<file path="src/rtl/sprite_entity_engine.sv">
// sprite_entity_engine: per-slot actor state, walk-cycle animation and
// pixel-to-sprite-ROM address resolution with ROM-latency-aligned flags.
module sprite_entity_engine #(
  parameter int NUM_ENT   = 4,
  parameter int SPR_W     = 48,
  parameter int SPR_H     = 72,
  parameter int FRAMES    = 6,
  parameter int FRAME_DIV = 8,
  parameter int COORD_W   = 10,
  parameter int ADDR_W    = 17,
  parameter int ROM_LAT   = 1,
  localparam int SEL_W    = NUM_ENT > 1 ? $clog2(NUM_ENT) : 1
)(
  input  logic               Clk,
  input  logic               Reset,
  input  logic               frame_clk,
  input  logic               ent_we,
  input  logic [SEL_W-1:0]   ent_sel,
  input  logic [COORD_W-1:0] ent_x,
  input  logic [COORD_W-1:0] ent_y,
  input  logic               ent_active,
  input  logic               ent_moving,
  input  logic               ent_dir,
  input  logic [COORD_W-1:0] DrawX,
  input  logic [COORD_W-1:0] DrawY,
  output logic [ADDR_W-1:0]  rom_addr,
  output logic               sprite_on,
  output logic [SEL_W-1:0]   sprite_id
);
  localparam int FR_W = $clog2(FRAMES);
  localparam int DIV_W = FRAME_DIV > 1 ? $clog2(FRAME_DIV) : 1;
  localparam logic [COORD_W:0] W_EXT = (COORD_W+1)'(SPR_W);
  localparam logic [COORD_W:0] H_EXT = (COORD_W+1)'(SPR_H);
  localparam logic [COORD_W-1:0] COL_MAX = COORD_W'(SPR_W - 1);

  logic [COORD_W-1:0] posX [NUM_ENT];
  logic [COORD_W-1:0] posY [NUM_ENT];
  logic [NUM_ENT-1:0] isActive, isMoving, isLeft, hitVec;
  logic [DIV_W-1:0] divCnt [NUM_ENT];
  logic [FR_W-1:0] frameCnt [NUM_ENT];
  logic frameClkQ, tick;
  logic hit;
  logic [SEL_W-1:0] hitIdx;
  logic [COORD_W-1:0] offX, hitCol, hitRow;
  logic [FR_W-1:0] hitFrame;
  logic [ADDR_W-1:0] addrNext;
  logic onPipe [ROM_LAT+1];
  logic [SEL_W-1:0] idPipe [ROM_LAT+1];

  assign tick = frame_clk & ~frameClkQ;

  // Animation reads isMoving before this edge, so a same-cycle write only affects later ticks
  always_ff @(posedge Clk or negedge Reset)
    if (!Reset) begin
      frameClkQ <= 1'b0;
      isActive <= '0;
      isMoving <= '0;
      isLeft <= '0;
      for (int i = 0; i < NUM_ENT; i++) begin
        posX[i] <= '0;
        posY[i] <= '0;
        divCnt[i] <= '0;
        frameCnt[i] <= '0;
      end
    end else begin
      frameClkQ <= frame_clk;
      for (int i = 0; i < NUM_ENT; i++) begin
        if (ent_we && ent_sel == SEL_W'(i)) begin
          posX[i] <= ent_x;
          posY[i] <= ent_y;
          isActive[i] <= ent_active;
          isMoving[i] <= ent_moving;
          isLeft[i] <= ent_dir;
        end
        if (tick) begin
          if (!isMoving[i]) begin
            divCnt[i] <= '0;
            frameCnt[i] <= '0;
          end else if (frameCnt[i] == '0) begin
            divCnt[i] <= '0;
            frameCnt[i] <= FR_W'(1);
          end else if (divCnt[i] == DIV_W'(FRAME_DIV - 1)) begin
            divCnt[i] <= '0;
            frameCnt[i] <= frameCnt[i] == FR_W'(FRAMES - 1) ? FR_W'(1) : frameCnt[i] + 1'b1;
          end else
            divCnt[i] <= divCnt[i] + 1'b1;
        end
      end
    end

  // Extended-width bounds keep boxes near the coordinate limit from wrapping
  for (genvar g = 0; g < NUM_ENT; g++) begin : gHit
    assign hitVec[g] = isActive[g] && DrawX >= posX[g] && DrawY >= posY[g] &&
                       {1'b0, DrawX} < {1'b0, posX[g]} + W_EXT &&
                       {1'b0, DrawY} < {1'b0, posY[g]} + H_EXT;
  end

  always_comb begin
    hit = 1'b0;
    hitIdx = '0;
    offX = '0;
    hitCol = '0;
    hitRow = '0;
    hitFrame = '0;
    for (int i = NUM_ENT - 1; i >= 0; i--)
      if (hitVec[i]) begin
        hit = 1'b1;
        hitIdx = SEL_W'(i);
        offX = DrawX - posX[i];
        hitCol = isLeft[i] ? COL_MAX - offX : offX;
        hitRow = DrawY - posY[i];
        hitFrame = frameCnt[i];
      end
  end

  assign addrNext = ((ADDR_W'(hitIdx) * ADDR_W'(FRAMES) + ADDR_W'(hitFrame)) * ADDR_W'(SPR_H) +
                     ADDR_W'(hitRow)) * ADDR_W'(SPR_W) + ADDR_W'(hitCol);

  always_ff @(posedge Clk or negedge Reset)
    if (!Reset) begin
      rom_addr <= '0;
      for (int k = 0; k <= ROM_LAT; k++) begin
        onPipe[k] <= 1'b0;
        idPipe[k] <= '0;
      end
    end else begin
      rom_addr <= addrNext;
      onPipe[0] <= hit;
      idPipe[0] <= hitIdx;
      for (int k = 1; k <= ROM_LAT; k++) begin
        onPipe[k] <= onPipe[k-1];
        idPipe[k] <= idPipe[k-1];
      end
    end

  assign sprite_on = onPipe[ROM_LAT];
  assign sprite_id = idPipe[ROM_LAT];
endmodule

</file>
<file path="config.mk">
export PLATFORM = asap7
export DESIGN_NAME = sprite_entity_engine
export DESIGN_NICKNAME = d
export VERILOG_FILES = /design/src/rtl/sprite_entity_engine.sv
export SDC_FILE = /design/constraint.sdc
export NUM_CORES = 1
export LEC_CHECK = 0
export ABC_AREA = 0
export CELL_PAD_IN_SITES_DETAIL_PLACEMENT = 0
export CELL_PAD_IN_SITES_GLOBAL_PLACEMENT = 1
export CORE_MARGIN = 1
export CORE_UTILIZATION = 40
export CORNER = TC
export DETAILED_ROUTE_END_ITERATION = 16
export DONT_BUFFER_PORTS = 1
export PLACE_DENSITY_LB_ADDON = 0.1
export SLEW_MARGIN = 20
export SYNTH_ARGS = -nofsm -noshare
export SYNTH_HDL_FRONTEND = slang
export SYNTH_SLANG_ARGS = --single-unit
export TNS_END_PERCENT = 100
</file>
<file path="constraint.sdc">
# times in ps, capacitances in fF
create_clock -name Clk -period 3040 [get_ports Clk]
set_clock_uncertainty 10 [all_clocks]
set_input_delay 152 -clock Clk [delete_from_list [all_inputs] [get_ports Clk]]
set_output_delay 152 -clock Clk [all_outputs]
set_load 1 [all_outputs]
</file>
# Word-level counts from Yosys, hierarchy flattened
# Index checks and enable logic that the tools add are counted.
op_classes:
  n_reduce_logical: 29
  n_mux: 52
  eq_ne: 15
  shift: 0
  addsub: 31
  order_cmp: 16
  mul: 3
  n_bitwise: 2
  n_div: 0
op_table:
  columns: ["cell", "count"]
  rows:
  - ["10-bit 2-to-1 mux", 12]
  - ["3-bit 2-to-1 mux", 32]
  - ["10-bit by 11-bit less-than comparator with 1-bit output", 8]
  - ["10-bit greater-or-equal comparator", 8]
  - ["10-bit subtractor", 8]
  - ["10-bit by 6-bit adder with 11-bit output (second input constant)", 4]
  - ["10-bit by 7-bit adder with 11-bit output (second input constant)", 4]
  - ["6-bit by 10-bit subtractor with 10-bit output (first input constant)", 4]
  - ["3-bit by 1-bit adder with 3-bit output (second input constant)", 8]
  - ["3-bit == test (second input constant)", 8]
  - ["1-bit logical AND", 20]
  - ["17-bit by 10-bit adder with 17-bit output", 1]
  - ["13-bit by 10-bit adder with 14-bit output", 1]
  - ["14-bit by 2-bit multiplier with 13-bit output (second input constant)", 1]
  - ["3-bit zero test", 4]
  - ["3-bit by 1-bit != test with 1-bit output (second input constant)", 4]
  - ["6-bit by 4-bit multiplier with 10-bit output (second input constant)", 1]
  - ["2-bit 2-to-1 mux", 4]
  - ["2-bit AND reduction", 4]
  - ["5-bit by 3-bit adder with 6-bit output", 1]
  - ["2-bit == test (second input constant)", 2]
  - ["2-bit by 2-bit multiplier with 4-bit output (second input constant)", 1]
  - ["1-bit 2-to-1 mux", 4]
  - ["2-bit by 1-bit == test with 1-bit output (second input constant)", 1]
  - ["3 further kinds", 3]
word_totals:
  ramBits: 0
  rom_bits: 0
  wordCells: 182
  out_inout_bits: 20
  inputBits: 49
  memories: 0
  reg_bits: 140
  latchBits: 0

# Longest topological paths before layout
# Gate-level depths: netlist of the first run.
depth:
  word_depth: 15
  depth_mapped: 33
  depth_no_buf: 30

# Worst setup path before layout of the first run
# No wires, ideal clock.
synth_timing:
  path_kind: "input port to flip-flop"
  start: "input DrawY[0]"
  end: "register rom_addr[15]"
  path_buffers: 4
  setup_ps: 25.7
  path_stages: 29
  required_time_ps: 3004.3
  slack_ps: 1911.2
  t_arrival_ps: 1093.1
  path_cell_list: "BUFx2 > OR2x2 > BUFx2 > FAx1 > FAx1 > OA21x2 > OR3x1 > AO32x1 > AND3x1 > OA21x2 > OR5x1 > BUFx6f > OR3x1 > AND2x2 > OR3x1 > AO21x1 > FAx1 > INVx1 > FAx1 > FAx1 > INVx1 > OA21x2 > AO32x1 > AO221x1 > BUFx6f > MAJx2 > OA21x2 > OA21x2 > XNOR2x1"
synth_between:
  elab_chain_cells: 14
  elab_cells_between_ends: 46
  cone_classes: "add/sub (7); mul (3); order compare (8); mux (16); reduce/logical (12)"
synth_rtl:
  columns: ["element", "line_no", "text"]
  rows:
  - ["start: declaration", "25", "input logic [COORD_W-1:0] DrawY,"]
  - ["10-bit greater-or-equal comparator", "93", "assign hitVec[g] = isActive[g] && DrawX >= posX[g] && DrawY >= posY[g] &&"]
  - ["1-bit logical AND (2 in a row)", "93", null]
  - ["1-bit logical AND", "94", "{1'b0, DrawX} < {1'b0, posX[g]} + W_EXT &&"]
  - ["2-bit 2-to-1 mux (4 in a row)", "106", "if (hitVec[i]) begin"]
  - ["2-bit by 2-bit multiplier with 4-bit output", "116", "assign addrNext = ((ADDR_W'(hitIdx) * ADDR_W'(FRAMES) + ADDR_W'(hitFrame)) * ADDR_W'(SPR_H) +"]
  - ["5-bit by 3-bit adder with 6-bit output", "116", null]
  - ["6-bit by 4-bit multiplier with 10-bit output", "116", null]
  - ["13-bit by 10-bit adder with 14-bit output", "116", null]
  - ["14-bit by 2-bit multiplier with 13-bit output", "117", "ADDR_W'(hitRow)) * ADDR_W'(SPR_W) + ADDR_W'(hitCol);"]
  - ["17-bit by 10-bit adder with 17-bit output (*)", "117", null]
  - ["via addrNext[15]", "46", "logic [ADDR_W-1:0] addrNext;"]
  - ["end signal: assignment", "127", "rom_addr <= addrNext;"]
  - ["end: declaration", "26", "output logic [ADDR_W-1:0] rom_addr,"]
# Mark *: on every way through the listed nets, which the timed path passes. The rest lies on a longest branch.
# A chain may end at the register's enable or synchronous reset.

# Worst setup path in the final report of the first run
layout_timing:
  start: "register posY[10] in the netlist's numbering"
  end: "register rom_addr[14]"
layout_between:
  elab_chain_cells: 13
  elab_cells_between_ends: 25
  cone_classes: "add/sub (5); mul (3); order compare (2); mux (12); reduce/logical (3)"
layout_rtl:
  columns: ["element", "line_no", "text"]
  rows:
  - ["start: declaration", "37", "logic [COORD_W-1:0] posY [NUM_ENT];"]
  - ["start signal: indexed assignment", "70", "posY[i] <= ent_y;"]
  - ["parallel branches: the longest is 12 deep, another holds 13-bit by 10-bit adder with 14-bit output", null, null]
  - ["17-bit by 10-bit adder with 17-bit output (*)", "117", null]
  - ["via addrNext[14]", "46", null]
# Mark *: on every way through the listed nets, which the timed path passes.

==> results.json, run 1 <==
{
  "critPathRequiredTime_ps": 3089,
  "crit_type": "reg2reg",
  "drc": 0,
  "via_per_inst": 7.82,
  "synthTopCellsByArea": "DFFASRHQNx1, AO21x1, XNOR2x2",
  "cts_tree": "built",
  "hold_buffers": 0,
  "fin_tns_setup_ps": 0,
  "via_count": 13900,
  "chipHeight_um": 24.3,
  "grtUsagem2": 0.225,
  "rsz0062_at_grt": "false",
  "yosysTopAreaCell": "DFFASRHQNx1",
  "hold_viol_final": 0,
  "grt_remaining_overflow": 0,
  "m4_usage": 0.0289,
  "antenna_left": 0,
  "min_period_ps": 1196,
  "synth_seq_cells": 140,
  "cp-startpoint": "posY[10]",
  "hpwlAfterDp_um": 3480,
  "clock_latency_ps": 98,
  "layout_setup_ws_ps": 1844,
  "p_sw_w": 0.000113,
  "tightest_slew_ps": 241,
  "syn-cell-area_sq_um": 200,
  "setup_viol": 0,
  "drive_above_1_share": 0.291,
  "irDropWorstVdd_mv": 0.433,
  "cp_max_fo": 22,
  "root_buffer": "BUFx8",
  "ys_warn_count": 1,
  "cts_resized": 0,
  "drtIter0Drc": 346,
  "cap_violations": 0,
  "final_cell_mix": "AO21x1, DFFASRHQNx1, TIEHIx1",
  "leakagePower_nw": 147,
  "final_nets": 1673,
  "pwr-share-clk": 0.252,
  "die_x_um": 24.3,
  "slowest_delay_ps": 184,
  "final_common_cell": "AO21x1",
  "drtPass1Iterations": 4,
  "status": "finished, final reports clean",
  "gr-max-usage-layer": "M2",
  "synthArstFlopShare": 1.00,
  "r2r-start": "posY[10]",
  "arrival_ps": 1245,
  "gp_congestion": 0.561,
  "pwr_density_cell_nw_per_um2": 1360,
  "grt_pass1_vias": 12200,
  "p_sw_frac": 0.396,
  "io_pins": 69,
  "initial_core_util": 0.404,
  "critPathSlowestCell": "FAx1",
  "syn_area_per_cell_sq_um": 0.128,
  "post-place-ws_ps": 1779,
  "seq_area_frac_synth": 0.266,
  "fin_util": 0.425,
  "grt_pass1_wl_um": 6980,
  "synth_cells": 1557,
  "critPathLaunchType": "flop",
  "rows": 82,
  "reg2reg_slack_ps": 1844,
  "final-max-slew-violation-count": 0,
  "seqPwrFrac": 0.278,
  "ys.flop_type": "DFFASRHQNx1",
  "htree_levels": 4,
  "period_share": 0.393,
  "yosysUniqueCellTypes": 48,
  "drt_wl_total_um": 4620,
  "pwr-share-comb": 0.470,
  "hp-class": "in2async",
  "clk_path_buf_depth": 2,
  "p_int_w": 0.000173,
  "cts_buffers": 17,
  "synth_top_area_share": 0.266,
  "grtUsageTotal": 0.0955,
  "cts.sinks": 140,
  "design.die.area_sq_um": 592,
  "postCtsSetupBuffers": 0,
  "slew_headroom": 0.246,
  "cts.reportedPaths.clkPinSlew_ps": 15,
  "core_area_sq_um": 494,
  "grt_max_degree": 141,
  "antenna_cells": 0,
  "worst_setup_path_end_kind": "flop",
  "gr-usage-m3": 0.192,
  "portBuffers": 0,
  "syn2layout_area_growth_pct": 5.24,
  "fmax_ghz": 0.836,
  "drt-wirelength-per-cell_um": 2.60
}
[critical path, delay by kind of cell, from the launching register on]
| family | cells | cell delay [ps] |
|---|---|---|
| buffers and inverters | 2 | 73 |
| AND/OR/NAND/NOR | 9 | 358 |
| adder cells (fa/ha/maj) | 4 | 352 |
| XOR/XNOR | 2 | 47 |
| AO/OA/AOI/OAI | 8 | 250 |
| flip-flops | 1 | 72 |
[final timing paths]
check                                     to  depth (start not counted)
worst max-delay path            rom_addr[14]                         25
worst min-delay path                posX[34]                          0
worst max register to register  rom_addr[14]                         25
worst min register to register  sprite_id[1]                          1
max in group asynchronous        rom_addr[9]                          0
min in group Clk                sprite_id[1]                          1
[sequential cells by signal, indices dropped and copies added, names as in the netlist]
register / count
sprite_on: 1
frameClkQ: 1
isLeft: 4
divCnt: 12
isActive: 4
rom_addr: 17
onPipe: 1
frameCnt: 12
sprite_id: 2
posY: 40
isMoving: 4
posX: 40
idPipe: 2
[metal layers]
layer	routed length (um)	up-vias
M1	-	5276
M2	1940	8029
M3	2290	524
M4	287	62
M5	97	0
M6	0	0
M7	0	-
[through the flow]
step                      cell area, sq um  instances  hold slack, ps  power, W
final                                  210       1777            27.7  0.000286
after global routing                   210       1777            26.9  0.000298
after CTS                              210       1777            27.3  0.000288
after detailed placement               201       1745            37.2  0.000215
after global placement                 201       1745            36.8  0.000215
after floorplan                        206       1696            36.6  0.000206
[power by group through the flow]
stage	Clock [W]	Combinational, W	Sequential (W)
5_1_grt	0.0000756	0.000141	0.0000809
4_1_cts	0.0000735	0.000135	0.0000796
3_3_place_gp	0	0.000134	0.0000805
2_1_floorplan	0	0.000136	0.0000697
3_5_place_dp	0	0.000135	0.0000804
6_report	0.0000722	0.000135	0.0000795
[final cells by class]
class | count | area, sq um
Clock buffer | 17 | 5.31
Clock inverter | 15 | 3.27
Fill cell | 2525 | 284
Inverter | 139 | 6.09
Multi-Input combinational cell | 1158 | 131
Sequential cell | 140 | 53.1
Tap cell | 164 | 4.78
Tie cell | 140 | 6.12
Timing Repair Buffer | 4 | 0.350
[kinds of logic (layout without fill, tap and decap cells)]
| group | count (synthesis) | after routing | synth area share |
|---|---|---|---|
| AO/OA/AOI/OAI | 480 | 480 | 0.275 |
| AND/OR/NAND/NOR | 471 | 471 | 0.216 |
| buffers and inverters | 258 | 175 | 0.0773 |
| XOR/XNOR | 141 | 141 | 0.114 |
| flip-flops | 140 | 140 | 0.266 |
| adder cells (fa/ha/maj) | 66 | 66 | 0.0522 |
| other | 1 | 140 | 0.000219 |
[cells in the mapped netlist, types with 6 or more instances]
master	number
AO22x1	20
MAJx2	42
OA21x2	57
AOI211x1	19
NAND2x1	61
OA22x2	12
AO21x1	210
DFFASRHQNx1	140
XNOR2x1	7
FAx1	24
OR5x1	10
XOR2x2	49
NOR3x1	10
AO221x1	17
OR3x1	56
AND2x2	66
OR2x2	53
OA31x2	11
OR4x1	11
BUFx2	105
AND4x1	19
AND3x1	51
AOI221x1	6
AO32x1	16
OAI21x1	23
INVx1	138
NOR2x1	126
AOI21x1	23
XNOR2x2	85
OA211x2	39
Note: power is estimated with default switching activity, not from simulation.
==> run 2, diff against run 1 <==
- ABC_AREA: 0 -> 1
- clock period: 3040 -> 1170 ps (I/O delays scaled with it)
==> run 2 against run 1 <==
Effect of this change:
- wire length increased by 16%
- highest routed layer unchanged
- largest cell class unchanged
- synthesized cell count is 26% higher
- combinational power grew to 4.1 times the previous value
- fmax is 15% higher
- die area grew 16%
==> results.json, run 2 <==
{
  "status": "finished, final reports clean",
  "dpl_cell_area_sq_um": 238,
  "antenna_cells": 0,
  "critPathSlowestCell": "FAx1",
  "drt-wirelength-per-cell_um": 2.29,
  "pwr-share-comb": 0.585,
  "grt_max_degree": 136,
  "crit_cells": 34,
  "critPathLaunchType": "flop",
  "clock_latency_ps": 91,
  "pwr_density_cell_nw_per_um2": 3690,
  "synthTopCellsByArea": "DFFASRHQNx1, NOR2x1, NAND2x1",
  "grt_pass1_vias": 14500,
  "ff2ff_path_depth": 34,
  "io_pins": 69,
  "cap_violations": 0,
  "cts_tree": "built",
  "grtUsagem2": 0.241,
  "seqPwrFrac": 0.221,
  "clk_path_buf_depth": 2,
  "crit_type": "reg2reg",
  "multiInputGateArea_sq_um": 159,
  "pwr-share-clk": 0.194,
  "post_synth_fa_ha_maj_area_fraction": 0.0322,
  "drtPass1Iterations": 4,
  "cp-startpoint": "posX[20]",
  "cp_max_fo": 7,
  "synth_compound_area_frac": 0.232,
  "setup_viol": 0,
  "post-place-ws_ps": 127,
  "syn_area_per_cell_sq_um": 0.119,
  "hp-class": "in2reg",
  "portBuffers": 0,
  "via_per_inst": 6.97,
  "arrival_ps": 1090,
  "synth_cells": 1966,
  "p_sw_frac": 0.459,
  "ys_top_cells_by_count": "INVx1, NOR2x1, NAND2x1",
  "drive_above_1_share": 0.240,
  "chipHeight_um": 26.2,
  "rows": 89,
  "final_common_cell": "INVx1",
  "synthSimpleGateAreaFrac": 0.308,
  "fin_tns_setup_ps": 0,
  "design.die.area_sq_um": 684,
  "initial_core_util": 0.403,
  "yosysTopAreaCell": "DFFASRHQNx1",
  "slew_headroom": 0.347,
  "syn-cell-area_sq_um": 233,
  "leakagePower_nw": 177,
  "hold_viol_final": 0,
  "layout_setup_ws_ps": 127,
  "htree_levels": 4,
  "min_period_ps": 1043,
  "final_nets": 2213,
  "seq_area_frac_synth": 0.227,
  "cts_buffers": 17,
  "syn2layout_area_growth_pct": 8.37,
  "yosysUniqueCellTypes": 43,
  "drt_wl_total_um": 5340,
  "irDropWorstVdd_mv": 1.08,
  "synth_comb_area_leader": "simple AND/OR/NAND/NOR gates",
  "die_x_um": 26.2,
  "core_area_sq_um": 579,
  "n_fill_cell": 3094,
  "gp_congestion": 0.571,
  "reg.largest.list": "posX (40), posY (40), rom_addr (17)",
  "grt_pass1_wl_um": 8140,
  "seq_area_sq_um": 53.1,
  "fin_util": 0.437,
  "ys_warn_count": 1,
  "cts.sinks": 140,
  "grt_remaining_overflow": 0,
  "ys.flop_type": "DFFASRHQNx1",
  "synth_seq_cells": 140,
  "m4_usage": 0.0206,
  "drc": 0,
  "root_buffer": "BUFx8",
  "crit_family": "adder cells",
  "critPathRequiredTime_ps": 1217,
  "worst-path-buf-inv": 9,
  "gr-max-usage-layer": "M2",
  "rsz0062_at_grt": "false",
  "yosysMostFrequentCell": "INVx1",
  "antenna_left": 0,
  "grtUsageTotal": 0.0972,
  "holdPathStages": 3,
  "hold_buffers": 87,
  "p_int_w": 0.000505,
  "postCtsSetupBuffers": 0,
  "synthArstFlopShare": 1.00,
  "period_share": 0.891,
  "gr-usage-m3": 0.193,
  "worst_setup_path_end_kind": "flop",
  "tightest_slew_ps": 209,
  "cts.reportedPaths.clkPinSlew_ps": 14,
  "stdcell_area_sq_um": 253,
  "via_count": 16200,
  "synth_xor_area_frac": 0.108,
  "final-max-slew-violation-count": 0,
  "final_cell_mix": "INVx1, NOR2x1, NAND2x1",
  "slowest_delay_ps": 103,
  "r2r-start": "posX[20]",
  "cpMostUsedCell": "INVx1",
  "hpwlAfterDp_um": 4230,
  "drtIter0Drc": 207,
  "min-delay-start": "ent_y[6]",
  "p_sw_w": 0.000429,
  "synth_top_area_share": 0.227,
  "fmax_ghz": 0.959
}
==> run 2: worst reg2reg max path: cells and delay by family, from the launching register on <==
kind,cells,stage delay (ps)
adders and majority gates,6,322
and+or+nand+nor,12,251
buffers and inverters,9,203
xor gates and xnor gates,3,85
AOI/OAI and AO/OA,4,79
DFF,1,64
==> run 2: per-layer routing <==
layer  wire [um]  part of all wire  up-vias
M5            96             0.018        0
M6             0                 0        0
M2          2360              0.44     9295
M3          2590              0.49      514
M1             -                 -     6355
M7             0                 0        -
M4           287             0.054       67
==> run 2: per-stage QoR <==
stage	instances	power, W	hold slack [ps]
floorplan	2105	0.000700	27.3
global placement	2207	0.000744	33.4
detailed placement	2207	0.000746	33.2
CTS	2325	0.000940	0.812
global route	2330	0.000976	1.69
finish	2330	0.000934	4.64
==> run 2: logic make-up (layout without fill, tap and decap cells) <==
| kind of cell | after synthesis | in the layout |
|---|---|---|
| simple gates | 727 | 727 |
| compound gates | 497 | 497 |
| buf+inv | 400 | 447 |
| xor+xnor | 157 | 157 |
| flops | 140 | 140 |
| fa+ha+maj | 44 | 44 |
| other cells | 1 | 140 |
==> run 2: power by group through the flow <==
stage                     Clock (W)  Combinational [W]  Sequential (W)
after floorplan                   0           0.000510        0.000190
after global placement            0           0.000535        0.000209
after detailed placement          0           0.000537        0.000209
after CTS                  0.000184           0.000550        0.000207
after global routing       0.000190           0.000576        0.000210
final                      0.000181           0.000547        0.000206
==> run 2: final cells by class <==
| cell class | count | share of cell area |
|---|---|---|
| Multi-Input combinational cell | 1425 | 0.627 |
| Tap cell | 178 | 0.0205 |
| Timing Repair Buffer | 106 | 0.0346 |
| Sequential cell | 140 | 0.210 |
| Clock buffer | 18 | 0.0213 |
| Clock inverter | 13 | 0.00772 |
| Inverter | 310 | 0.0546 |
| Tie cell | 140 | 0.0242 |
==> run 2: worst paths after layout <==
path	to	slack, ps
worst min-delay path	posY[6]	5
worst max-delay path	rom_addr[15]	127
worst min register to register	sprite_id[1]	19
worst max register to register	rom_addr[15]	127
min in group asynchronous	posX[25]	10
max in group asynchronous	posY[22]	1028
==> run 3, diff against run 2 <==
- CTS_BUF_LIST: default -> BUFx16f_ASAP7_75t_R
==> run 3 against run 2 <==
Effect of this change:
- hold slack improved by 3.5 ps
- wire length rose by 0.21%
- power fell by 0.20%
- largest cell class unchanged
- fmax is 0.32% higher
==> results.json, run 3 (synthesized netlist as in run 2, its figures left out) <==
{
  "status": "finished, final reports clean",
  "core_area_sq_um": 579,
  "min_period_ps": 1039,
  "syn2layout_area_growth_pct": 7.23,
  "cp_max_fo": 7,
  "reg2reg_slack_ps": 131,
  "drt-wirelength-per-cell_um": 2.33,
  "clk_path_buf_depth": 2,
  "fin_total_pwr_w": 0.000932,
  "hpwlAfterDp_um": 4230,
  "via_count": 16100,
  "critPathLaunchType": "flop",
  "critPathSlowestCell": "FAx1",
  "cts_buffers": 17,
  "grtUsageTotal": 0.0972,
  "rsz0062_at_grt": "false",
  "hold_viol_final": 0,
  "final-max-slew-violation-count": 0,
  "via_per_inst": 7.01,
  "design.die.area_sq_um": 684,
  "gr-max-usage-layer": "M2",
  "portBuffers": 0,
  "drt_wl_total_um": 5350,
  "pwr_density_cell_nw_per_um2": 3720,
  "gr-usage-m3": 0.192,
  "io_pins": 69,
  "leakagePower_nw": 175,
  "gp_congestion": 0.571,
  "final_cell_mix": "INVx1, NOR2x1, NAND2x1",
  "htree_levels": 4,
  "irDropWorstVdd_mv": 1.51,
  "critPathRequiredTime_ps": 1199,
  "rows": 89,
  "grt_pass1_wl_um": 8120,
  "drc": 0,
  "drive_above_1_share": 0.226,
  "drtIter0Drc": 233,
  "grt_pass1_vias": 14400,
  "cpMostUsedCell": "INVx1",
  "cap_violations": 0,
  "fin_tns_setup_ps": 0,
  "fmax_ghz": 0.962,
  "n_fill_cell": 3070,
  "tightest_slew_ps": 204,
  "grt_max_degree": 141,
  "worst_setup_path_end_kind": "flop",
  "slowest_delay_ps": 102,
  "hp-class": "in2reg",
  "antenna_cells": 0,
  "root_buffer": "BUFx16f",
  "final_nets": 2175,
  "drtPass1Iterations": 4,
  "cts.reportedPaths.clkPinSlew_ps": 13,
  "setup_viol": 0,
  "final_common_cell": "INVx1",
  "slew_headroom": 0.364,
  "die_x_um": 26.2,
  "grtUsagem2": 0.241,
  "chipHeight_um": 26.2,
  "crit_type": "reg2reg",
  "initial_core_util": 0.403,
  "arrival_ps": 1068,
  "clock_latency_ps": 72,
  "period_share": 0.888,
  "reg.largest.list": "posX (40), posY (40), rom_addr (17)",
  "grt_remaining_overflow": 0,
  "antenna_left": 0,
  "m4_usage": 0.0224,
  "cts_tree": "built",
  "cts.sinks": 140
}
-- run 3: final cells by class --
class	count	area, sq um	area share
Clock inverter	14	2.00	0.00798
Clock buffer	17	5.45	0.0218
Tap cell	178	5.19	0.0207
Sequential cell	140	53.1	0.212
Multi-Input combinational cell	1425	159	0.634
Tie cell	140	6.12	0.0245
Timing Repair Buffer	68	5.99	0.0239
Inverter	310	13.8	0.0551
-- run 3: critical path, delay by kind of cell, from the launching register on --
| kind | cells | cell delay [ps] |
|---|---|---|
| flops | 1 | 64 |
| buf+inv | 9 | 201 |
| simple gates | 12 | 245 |
| xor+xnor | 3 | 84 |
| fa+ha+maj | 6 | 320 |
| compound gates | 4 | 79 |
-- run 3: worst paths after layout --
kind / from / end / cells past startpoint
worst min-delay path: ent_y[9] / posY[29] / 3
min in group asynchronous: Reset / posX[4] / 3
max in group asynchronous: Reset / rom_addr[10] / 4
worst min register to register: idPipe[3] / sprite_id[1] / 1
worst max register to register: posX[20] / rom_addr[15] / 34
worst max-delay path: posX[20] / rom_addr[15] / 34
-- run 3: routing by layer --
layer	routed length (um)	part of all wire	up-vias
M3	2590	0.48	509
M5	102	0.019	0
M2	2350	0.44	9211
M6	0	0	0
M7	0	0	-
M4	304	0.057	68
M1	-	-	6279
-- run 3: stage by stage --
step                      cell area, sq um  utilization  worst slack, ps  cells  hold slack [ps]
after global routing                   250        0.433             75.3   2292             3.60
after global placement                 238        0.411              139   2207             33.4
after floorplan                        240            -              162   2105             27.3
final                                  250        0.433              131   2292             8.13
after CTS                              249        0.431              117   2289            0.251
after detailed placement               238        0.411              127   2207             33.2
-- run 3: power breakdown --
group	leakage [nW]	switching [W]	internal, W
Clock	10.4	0.0000768	0.000106
Sequential	23.7	0.0000422	0.000164
Combinational	141	0.000308	0.000234
Total	175	0.000427	0.000505
-- run 3: timing repair --
item / CTS / global route
hold buffers: 51 / 1
setup buffers: 0 / 0
endpoints found under the setup margin: 0 / 0
hold endpoints to repair: 222 / 8
